File: src/rtl/key_sched_pkg.sv
// Shared types and the round-robin selection helper for the key-start scheduler.
package key_sched_pkg;

    localparam int MAX_N = 8;
    localparam int IDX_W = 3;

    typedef enum logic [1:0] {S_IDLE, S_START, S_WAIT} sched_state_t;

    // First set bit of pend searching upward from ptr+1, wrapping modulo n.
    // Scanning from the far end lets the nearest candidate overwrite the rest.
    function automatic logic [IDX_W-1:0] rr_pick(input logic [MAX_N-1:0] pend,
                                                 input logic [IDX_W-1:0] ptr,
                                                 input int n);
        logic [IDX_W-1:0] sel;
        int idx;
        sel = ptr;
        for (int i = MAX_N; i >= 1; i--) begin
            if (i <= n) begin
                idx = (int'(ptr) + i) % n;
                if (pend[idx]) sel = IDX_W'(idx);
            end
        end
        return sel;
    endfunction

endpackage

File: src/rtl/sync_2ff.sv
// Two-flop synchronizer for a bus of independent asynchronous lines.
module sync_2ff #(
    parameter int BITS = 1
) (
    input  logic            clk,
    input  logic            reset,
    input  logic [BITS-1:0] d,
    output logic [BITS-1:0] q
);

    logic [BITS-1:0] meta_reg;
    logic [BITS-1:0] sync_reg;

    always_ff @(posedge clk or negedge reset) begin
        if (!reset) begin
            meta_reg <= '0;
            sync_reg <= '0;
        end else begin
            meta_reg <= d;
            sync_reg <= meta_reg;
        end
    end

    assign q = sync_reg;

endmodule

File: src/rtl/key_start_sched.sv
// Debounces N request keys, queues presses and round-robin sequences a shared
// datapath through a start/done pulse handshake with a one-hot grant.
module key_start_sched
    import key_sched_pkg::*;
#(
    parameter  int N          = 2,
    parameter  int DEB_CYCLES = 4,
    localparam int CNT_W      = $clog2(DEB_CYCLES + 1)
) (
    input  logic         clk,
    input  logic         reset,
    input  logic [N-1:0] raw_key,
    input  logic         dp_done,
    output logic         dp_start,
    output logic [N-1:0] grant,
    output logic [N-1:0] pending,
    output logic         idle
);

    logic [N-1:0] sync;
    logic [N-1:0] stable;
    logic [N-1:0] stable_d_reg;
    logic [N-1:0] pending_reg;
    logic [N-1:0] rise;
    logic [N-1:0] clr;

    sync_2ff #(.BITS(N)) u_sync (
        .clk   (clk),
        .reset (reset),
        .d     (raw_key),
        .q     (sync)
    );

    generate
        for (genvar gi = 0; gi < N; gi++) begin : g_deb
            logic [CNT_W-1:0] cnt_reg;
            logic             stable_reg;

            // The level flips only on the DEB_CYCLES-th consecutive disagreeing cycle.
            always_ff @(posedge clk or negedge reset) begin
                if (!reset) begin
                    cnt_reg    <= '0;
                    stable_reg <= 1'b0;
                end else if (sync[gi] == stable_reg) begin
                    cnt_reg <= '0;
                end else if (cnt_reg == CNT_W'(DEB_CYCLES - 1)) begin
                    stable_reg <= sync[gi];
                    cnt_reg    <= '0;
                end else begin
                    cnt_reg <= cnt_reg + CNT_W'(1);
                end
            end

            assign stable[gi] = stable_reg;
        end
    endgenerate

    assign rise = stable & ~stable_d_reg;

    // A press landing on the clearing cycle survives, so it queues a fresh job.
    always_ff @(posedge clk or negedge reset) begin
        if (!reset) begin
            stable_d_reg <= '0;
            pending_reg  <= '0;
        end else begin
            stable_d_reg <= stable;
            pending_reg  <= (pending_reg & ~clr) | rise;
        end
    end

    sched_state_t     state_reg, state_next;
    logic [N-1:0]     grant_reg, grant_next;
    logic [IDX_W-1:0] ptr_reg, ptr_next;
    logic [IDX_W-1:0] owner_reg, owner_next;
    logic [IDX_W-1:0] pick;
    logic [MAX_N-1:0] pend_wide;

    always_ff @(posedge clk or negedge reset) begin
        if (!reset) begin
            state_reg <= S_IDLE;
            grant_reg <= '0;
            ptr_reg   <= IDX_W'(N - 1);
            owner_reg <= '0;
        end else begin
            state_reg <= state_next;
            grant_reg <= grant_next;
            ptr_reg   <= ptr_next;
            owner_reg <= owner_next;
        end
    end

    always_comb begin
        pend_wide          = '0;
        pend_wide[N-1:0]   = pending_reg;
        pick               = rr_pick(pend_wide, ptr_reg, N);
        state_next         = state_reg;
        grant_next         = grant_reg;
        ptr_next           = ptr_reg;
        owner_next         = owner_reg;
        clr                = '0;
        case (state_reg)
            S_IDLE: begin
                if (|pending_reg) begin
                    owner_next = pick;
                    grant_next = N'(1) << pick;
                    clr        = N'(1) << pick;
                    state_next = S_START;
                end
            end
            S_START: state_next = S_WAIT;
            S_WAIT: begin
                if (dp_done) begin
                    grant_next = '0;
                    ptr_next   = owner_reg;
                    state_next = S_IDLE;
                end
            end
            default: state_next = S_IDLE;
        endcase
    end

    assign dp_start = (state_reg == S_START);
    assign idle     = (state_reg == S_IDLE);
    assign grant    = grant_reg;
    assign pending  = pending_reg;

endmodule

File: config.mk
export PLATFORM = asap7
export DESIGN_NAME = key_start_sched
export DESIGN_NICKNAME = d
export VERILOG_FILES = /design/src/rtl/key_sched_pkg.sv /design/src/rtl/sync_2ff.sv /design/src/rtl/key_start_sched.sv
export SDC_FILE = /design/constraint.sdc
export NUM_CORES = 1
export LEC_CHECK = 0
export ABC_AREA = 1
export BUFFER_PORTS_ARGS = -buffer_cell BUFx2_ASAP7_75t_R
export CORE_UTILIZATION = 50
export CORNER = BC
export CTS_CLUSTER_DIAMETER = 40
export DETAILED_ROUTE_END_ITERATION = 10
export PLACE_DENSITY = 0.8
export SYNTH_ARGS = -nofsm -noshare
export SYNTH_HDL_FRONTEND = slang
export SYNTH_SLANG_ARGS = --single-unit
export TNS_END_PERCENT = 1
File: constraint.sdc
# times in ps, capacitances in fF
create_clock -name clk -period 173 [get_ports clk]
set_input_delay 17.3 -clock clk [delete_from_list [all_inputs] [get_ports clk]]
set_output_delay 17.3 -clock clk [all_outputs]
set_load 2 [all_outputs]
==> flow_summary.yaml, run 1 <==
run_status:
  status: "finished, final reports clean"
place:
  io_buffer_count: 10
  place_ws_ps: 43.63
  gp_congestion: 0.4721
  dpl.hpwl_um: 152.2
  place_inst: 152
pwr:
  clkPwrFrac_pct: 11.2
  p_int_uw: 440.7
  powerDensity_nw_per_um2: 43420
  combPwrFrac_pct: 44.1
  p_seq_share_pct: 44.7
  leakagePower_nw: 7.439
  finalPower_uw: 764.7
  p_switching_uw: 324.0
  ir_drop_mv: 17.18
  power_switching_share_pct: 42.36
min_path:
  hold_depth: 3
  hp-start: "raw_key[1]"
  min_path_type: "primary input to register"
clock_network:
  clk_pin_slew_ps: 28
  clk_path_buf_depth: 2
  insertion_delay_ps: 35
  ctsRootBufferMaster: "BUFx2"
  cts.sinks: 22
  htree_levels: 1
  postCtsSetupRepairBufs: 0
  cts_tree: "built"
  cts_made_buffers: 3
timing:
  period_needed_ps: 158.9
  period_share_pct: 91.84
  final-setup-viol-count: 0
  setup_tns_ps: 0
  slew_headroom_pct: 82.37
  fin_ws_ps: 14.11
  hold_viol: 0
  rsz0062_at_grt: "no"
  worstMarginPinSlew_ps: 56.40
  fmax_mhz: 6294
  slew_violations: 0
  fin_skew_ps: 3.886
setup_path:
  r2r_end: "grant[0]$_DFFE_PN0P_"
  cp-startpoint: "state_reg[0]$_DFFE_PN0P_"
  cp-start-kind: "register"
  cp.required_ps: 156
  crit_fanout: 5
  rrSetupSlack_ps: 38
  r2r-start: "state_reg[0]$_DFFE_PN0P_"
  crit_type: "register to output pin"
  reg2reg_depth: 4
  crit_arrival_ps: 142
  worstSetupEndpoint: "idle"
  end_kind: "output pin"
layout:
  fin_util_pct: 65.55
  n_antenna_cell: 0
  drive_gt1_share_pct: 28.35
  fin_cells: 165
  area_growth_pct: 26.63
  largest_register_ffs: 6
  finish.net_count: 133
logic_synthesis:
  yosysWarnings: 1
  netlist_instances: 83
  synthDistinctLibCells: 17
  synth_fa_ha_area_share_pct: 0
  synth_comb_area_leader: "simple AND/OR/NAND/NOR gates"
  synth_compound_area_share_pct: 8.805
  ys_seq_elements: 22
  syn_area_per_cell_um2: 0.1676
  synth_xor_area_share_pct: 2.306
  synthSimpleGateAreaFrac_pct: 23.06
  syn_area_um2: 13.91
  yosysSeqAreaShare_pct: 59.96
routing:
  vias_per_cell: 4.733
  vias: 781
  drt-wirelength-per-cell_um: 1.170
  route.detailed.drc: 0
  firstDrtPassIters: 2
  drtAntennaViolNets: 0
  drt_wl_total_um: 193
  drt_iter0_drc: 5
grt:
  gr-total-overflow: 0
  grt_pass1_vias: 821
  grt_pass1_wl_um: 331
  track_usage_pct: 5.029
  grt_start_max_net_pins: 18
floorplanning:
  ios: 11
  core_um2: 26.87
  die_h_um: 7.274
  num_rows: 19
  start_util_pct: 51.76
  die_w_um: 7.274
  die_area_um2: 52.91
flow_run:
  maxCapViolations: 0
==> critical path: stages (launching register included) <==
cell and delay [ps]:
DFFASRHQNx1 64, AND2x4 26, BUFx2 16
==> synth_stat cells <==
master | number | share of area [%]
INVx3 | 1 | 0.52
AND2x4 | 2 | 2.1
AND2x2 | 3 | 1.9
INVx4 | 1 | 0.63
XOR2x2 | 2 | 2.3
NOR2x1 | 3 | 1.9
NAND2x2 | 3 | 3.1
TIEHIx1 | 1 | 0.31
OAI21x1 | 8 | 6.7
INVx1 | 14 | 4.4
DFFASRHQNx1 | 22 | 60
AND3x1 | 4 | 2.5
NOR2x2 | 1 | 1.0
NAND2x1 | 13 | 8.2
AO21x1 | 2 | 1.3
AOI21x1 | 1 | 0.84
NAND3x1 | 2 | 2.3
==> cell usage in the layout, fill, tap and decap left out <==
master,Yosys,routed
NOR2x2,1,1
NAND3x1,2,2
AOI21x1,1,1
OAI21x1,8,8
NOR2x1,3,3
DFFASRHQNx1,22,22
AND2x4,2,2
INVx3,1,2
XOR2x2,2,2
BUFx2,0,22
INVx4,1,1
TIEHIx1,1,22
NAND2x1,13,13
AND3x1,4,4
AND2x2,3,3
NAND2x2,3,3
INVx1,14,14
AO21x1,2,2
==> metal layers <==
layer	GRT usage [%]	wire, µm
M2	9.167	67
M3	11.96	108
M4	1.950	16
M5	1.246	0
M6	0	0
M7	0	0
==> final cells by class <==
cell class | instances | area, µm²
inverter | 16 | 0.7727
clock buffer | 3 | 0.2187
multi-input combinational | 44 | 4.753
sequential | 22 | 8.340
tie | 22 | 0.9623
timing repair buffer | 19 | 1.385
clock inverter | 1 | 0.07290
fill | 164 | 9.258
tap | 38 | 1.108
==> per-stage QoR <==
stage / hold slack [ps] / cell area, µm²
after floorplan: -8.492 / 14.83
after global placement: 18.36 / 16.66
after detailed placement: 18.59 / 16.66
after CTS: 1.019 / 17.54
after global routing: 0.3186 / 17.61
final: 1.849 / 17.61
==> what timing repair did <==
action,CTS,global route
resized for setup,0,0
endpoints found under the hold margin,24,1
hold buffers,8,1
==> cells by family (layout without fill, tap and decap cells) <==
logic type                count (synthesis)  in the layout
DFF                                      22             22
other                                     1             22
and+or+nand+nor                          31             31
AOI/OAI and AO/OA                        11             11
xor gates and xnor gates                  2              2
buffers and inverters                    16             39
==> worst min path at each step <==
stage / end / slack (ps)
after detailed placement: u_sync.meta_reg[1]$_DFF_PN0_ / 19
after global routing: u_sync.meta_reg[1]$_DFF_PN0_ / 0.3
final: u_sync.meta_reg[1]$_DFF_PN0_ / 2
after floorplan: ptr_reg[0]$_DFFE_PN1P_ / -8
after CTS: u_sync.meta_reg[1]$_DFF_PN0_ / 1
after global placement: u_sync.meta_reg[1]$_DFF_PN0_ / 18
==> power by group through the flow <==
stage | clock, mW | sequential, mW | combinational (mW)
after global routing | 0.0915 | 0.349 | 0.355
after global placement | 0 | 0.347 | 0.327
after CTS | 0.0870 | 0.344 | 0.340
after floorplan | 0 | 0.342 | 0.280
after detailed placement | 0 | 0.350 | 0.335
final | 0.0854 | 0.342 | 0.337
(Power assumes the default switching activity.)
==> run 2, diff against run 1 <==
CORE_UTILIZATION = 56   (was 50)
PLACE_DENSITY = 0.87   (was 0.8)
TNS_END_PERCENT = 30   (was 1)
==> flow_summary.yaml, run 2 (synthesis results as in run 1) <==
floorplanning:
  ios: 11
  die_h_um: 6.983
  core_um2: 23.88
  num_rows: 18
  die_w_um: 6.983
  die_area_um2: 48.76
  start_util_pct: 58.24
setup_path:
  end_kind: "output pin"
  cp_cell_sequence: "AND2x4 > BUFx2"
  cp-start-kind: "register"
  critPathTopFamily: "flip-flops"
  cp_slowest_cell: "DFFASRHQNx1"
  max_stage_delay_ps: 63
  crit_type: "register to output pin"
  worst-path-buf-inv: 1
  crit_fanout: 5
  crit_arrival_ps: 139
  cp.required_ps: 156
routing:
  vias: 780
  drt-wirelength-per-cell_um: 1.101
  drt_iter0_drc: 12
  vias_per_cell: 4.906
  firstDrtPassIters: 2
  drt_wl_total_um: 175
  drtAntennaViolNets: 0
  route.detailed.drc: 0
clock_network:
  cts.sinks: 22
  clk_path_buf_depth: 2
  htree_levels: 1
  cts.repair.resized: 0
  insertion_delay_ps: 33
  clk_pin_slew_ps: 24
  cts_tree: "built"
  ctsRootBufferMaster: "BUFx2"
  cts_made_buffers: 3
layout:
  fillers: 124
  fin_cells: 159
  largest_register_ffs: 6
  final_cell_mix: "DFFASRHQNx1 (22), TIEHIx1 (22), BUFx2 (19), INVx1 (14), NAND2x1 (13)"
  n_antenna_cell: 0
  area_growth_pct: 24.11
  finish.net_count: 130
  drive_gt1_share_pct: 26.02
run_status:
  violations: "negative hold slack"
  status: "complete, but fails checks"
grt:
  grt_pass1_wl_um: 319
  grt_pass1_vias: 746
  track_usage_pct: 5.048
  gr-total-overflow: 0
  grt_start_max_net_pins: 23
timing:
  hold_viol: 1
  period_share_pct: 90.35
  final-setup-viol-count: 0
  slew_violations: 0
  worstMarginPinSlew_ps: 72.22
  rsz0062_at_grt: "no"
  fmax_mhz: 6398
  setup_tns_ps: 0
  slew_headroom_pct: 77.43
  fin_skew_ps: 2.331
  period_needed_ps: 156.3
  holdWs_ps: -1.086
flow_run:
  maxCapViolations: 0
pwr:
  ir_drop_mv: 17.95
  powerDensity_nw_per_um2: 43610
  finalPower_uw: 752.8
  leakagePower_nw: 7.260
place:
  gp_congestion: 0.4589
  place_inst: 150
  io_buffer_count: 10
  dpl.hpwl_um: 143.6
min_path:
  min_path_type: "primary input to asynchronous set/reset pin"
run 2: cell types whose count changed in the layout (fill, tap and decap cells not counted), sizes merged:
cell	delta
BUF	-3
INV	-1
run 2: area by class of cell:
| class | count | area [µm²] | share of cell area (%) |
|---|---|---|---|
| tap | 36 | 1.050 | 6.081 |
| multi-input combinational | 44 | 4.753 | 27.53 |
| sequential | 22 | 8.340 | 48.31 |
| tie | 22 | 0.9623 | 5.574 |
| timing repair buffer | 16 | 1.166 | 6.757 |
| clock buffer | 3 | 0.2187 | 1.267 |
| inverter | 16 | 0.7727 | 4.476 |
run 2: what timing repair did:
item / 4_1_cts / 5_1_grt
hold buffers: 5 / 1
setup buffers: 0 / 0
hold endpoints to repair: 23 / 1
run 2: path summary, 6_finish.rpt:
| kind | cells after the start | slack, ps | to | startpoint |
|---|---|---|---|---|
| max in group asynchronous | 2 | 134 | ptr_reg[0]$_DFFE_PN1P_ | reset |
| min in group clk | 3 | 4 | u_sync.meta_reg[1]$_DFF_PN0_ | raw_key[1] |
| hold reg to reg | 1 | 32 | u_sync.q[1]$_DFF_PN0_ | u_sync.meta_reg[1]$_DFF_PN0_ |
| setup reg to reg | 4 | 40 | grant[0]$_DFFE_PN0P_ | state_reg[0]$_DFFE_PN0P_ |
| setup / recovery | 2 | 17 | idle | state_reg[0]$_DFFE_PN0P_ |
| hold / removal | 2 | -1 | u_sync.meta_reg[1]$_DFF_PN0_ | reset |
run 2: where the power goes:
group          total [mW]  switching [mW]  leakage [nW]  internal, mW
clock network      0.0755          0.0517         0.130        0.0238
logic               0.335           0.186          4.65         0.149
registers           0.343          0.0789          2.48         0.264
total               0.753           0.316          7.26         0.437
run 2: per-layer routing:
metal,vias up,GRT usage [%],wire (µm)
M5,0,1.217,2
M3,31,10.40,93
M6,0,0,0
M7,-,0,0
M1,307,-,-
M4,4,2.296,13
M2,438,10.80,65
run 2: worst register-to-register path, stage by stage (launching register included):
cell,delay [ps]
DFFASRHQNx1,63
AND2x4,26
NAND2x1,9
NAND2x1,11
OAI21x1,11
run 2: metrics by stage:
stage | instance area, µm² | hold slack, ps | util [%] | setup WS, ps
floorplan | 14.83 | -8.492 | - | 46.27
global placement | 16.61 | 18.42 | 69.54 | 46.09
detailed placement | 16.61 | 18.59 | 69.54 | 44.02
CTS | 17.19 | 0.4487 | 71.98 | 16.23
global route | 17.26 | 0.8049 | 72.28 | 12.31
finish | 17.26 | -1.086 | 72.28 | 16.70
==> run 3, diff against run 2 <==
HOLD_SLACK_MARGIN = 5.0   (was not set)
==> flow_summary.yaml, run 3 (synthesis results as in run 1) <==
routing:
  drt_wl_total_um: 182
  vias: 796
  wl_m3_um: 96
  routed-wl-m4_um: 14
  drt_iter0_drc: 4
  vias_per_cell: 4.854
  drtAntennaViolNets: 0
  route.detailed.drc: 0
  drt-wirelength-per-cell_um: 1.110
  wl_m2_um: 68
  firstDrtPassIters: 2
setup_path:
  end_kind: "output pin"
  crit_type: "register to output pin"
  cp.required_ps: 156
  reg2reg_depth: 4
  rrSetupSlack_ps: 40
  cp-startpoint: "state_reg[0]$_DFFE_PN0P_"
  cp_cell_sequence: "AND2x4 > BUFx2"
  cp_slowest_cell: "DFFASRHQNx1"
  worstSetupEndpoint: "idle"
  crit_arrival_ps: 139
  crit_fanout: 5
  r2r_end: "grant[0]$_DFFE_PN0P_"
  cp-start-kind: "register"
  r2r-start: "state_reg[0]$_DFFE_PN0P_"
  max_stage_delay_ps: 63
place:
  gp_congestion: 0.4589
  dpl.hpwl_um: 143.6
  io_buffer_count: 10
  place_ws_ps: 44.02
timing:
  holdWs_ps: 6.121
  hold_viol: 0
  fin_ws_ps: 16.60
  slew_headroom_pct: 79.88
  fmax_mhz: 6394
  worstMarginPinSlew_ps: 64.39
  slew_violations: 0
  period_needed_ps: 156.4
  fin_skew_ps: 2.430
  final-setup-viol-count: 0
  rsz0062_at_grt: "no"
  setup_tns_ps: 0
  period_share_pct: 90.41
layout:
  n_antenna_cell: 0
  area_growth_pct: 26.73
  finish.net_count: 135
  fillers: 120
  layout_commonest_cell: "BUFx2"
  final_cell_mix: "BUFx2 (24), DFFASRHQNx1 (22), TIEHIx1 (22), INVx1 (14), NAND2x1 (13)"
  drive_gt1_share_pct: 28.91
  largest_register_ffs: 6
floorplanning:
  die_w_um: 6.983
  ios: 11
  core_um2: 23.88
  start_util_pct: 58.24
  die_h_um: 6.983
  num_rows: 18
  die_area_um2: 48.76
clock_network:
  ctsRootBufferMaster: "BUFx2"
  insertion_delay_ps: 33
  clk_path_buf_depth: 2
  cts_tree: "built"
  postCtsSetupRepairBufs: 0
  cts_made_buffers: 3
  htree_levels: 1
  cts.sinks: 22
  cts.repair.resized: 0
  cts_hold_buffers: 11
  clk_pin_slew_ps: 24
pwr:
  powerDensity_nw_per_um2: 42860
  combPwrFrac_pct: 44.6
  p_int_uw: 438.4
  ir_drop_mv: 17.99
  clkPwrFrac_pct: 10.0
  p_switching_uw: 317.0
  power_switching_share_pct: 41.97
  p_seq_share_pct: 45.4
  leakagePower_nw: 7.477
flow_run:
  maxCapViolations: 0
grt:
  grt_pass1_wl_um: 335
  track_usage_pct: 5.286
  grt_start_max_net_pins: 22
  grt_pass1_vias: 774
  gr-total-overflow: 0
min_path:
  min_path_type: "primary input to asynchronous set/reset pin"
run_status:
  status: "finished, final reports clean"
## run 3: changes by cell type in the layout (fill, tap and decap cells not counted), sizes merged
| cell | delta |
|---|---|
| BUF | +5 |
## run 3: through the flow
step           cell area (µm²)  power, mW  util, %  instances
6_report                 17.63     0.7554    73.81        164
5_1_grt                  17.63     0.7858    73.81        164
4_1_cts                  17.63     0.7593    73.81        164
3_5_place_dp             16.61     0.6821    69.54        150
3_3_place_gp             16.61     0.6732    69.54        150
2_1_floorplan            14.83     0.6214        -        104
## run 3: power groups by stage
stage / logic (mW) / registers, mW / clock network [mW]
2_1_floorplan: 0.280 / 0.342 / 0
3_3_place_gp: 0.326 / 0.347 / 0
3_5_place_dp: 0.333 / 0.349 / 0
4_1_cts: 0.339 / 0.343 / 0.0769
5_1_grt: 0.355 / 0.347 / 0.0833
6_report: 0.337 / 0.343 / 0.0756
## run 3: worst max-delay path: cells and delay by family, from the launching register on
| kind | cells | cell delay (ps) |
|---|---|---|
| simple gates | 1 | 26 |
| buf+inv | 1 | 16 |
| flops | 1 | 63 |
## run 3: how the worst min path moves through the flow
| stage | cells after the start | startpoint | endpoint |
|---|---|---|---|
| after detailed placement | 1 | raw_key[1] | u_sync.meta_reg[1]$_DFF_PN0_ |
| after CTS | 4 | reset | ptr_reg[0]$_DFFE_PN1P_ |
| after global placement | 1 | raw_key[1] | u_sync.meta_reg[1]$_DFF_PN0_ |
| after global routing | 4 | reset | ptr_reg[0]$_DFFE_PN1P_ |
| after floorplan | 0 | reset | ptr_reg[0]$_DFFE_PN1P_ |
| final | 4 | reset | ptr_reg[0]$_DFFE_PN1P_ |
## run 3: per-layer routing
| layer | track usage [%] | share of wire [%] | vias up |
|---|---|---|---|
| M1 | - | - | 317 |
| M2 | 11.68 | 37 | 444 |
| M3 | 10.85 | 53 | 31 |
| M4 | 2.126 | 7.7 | 4 |
| M5 | 1.217 | 1.1 | 0 |
| M6 | 0 | 0 | 0 |
| M7 | 0 | 0 | - |
## run 3: cell type report
cell class	count	area [µm²]	share of cell area, %
clock buffer	3	0.2187	1.241
inverter	16	0.7727	4.384
multi-input combinational	44	4.753	26.96
sequential	22	8.340	47.31
tap	36	1.050	5.955
tie	22	0.9623	5.459
timing repair buffer	21	1.531	8.685
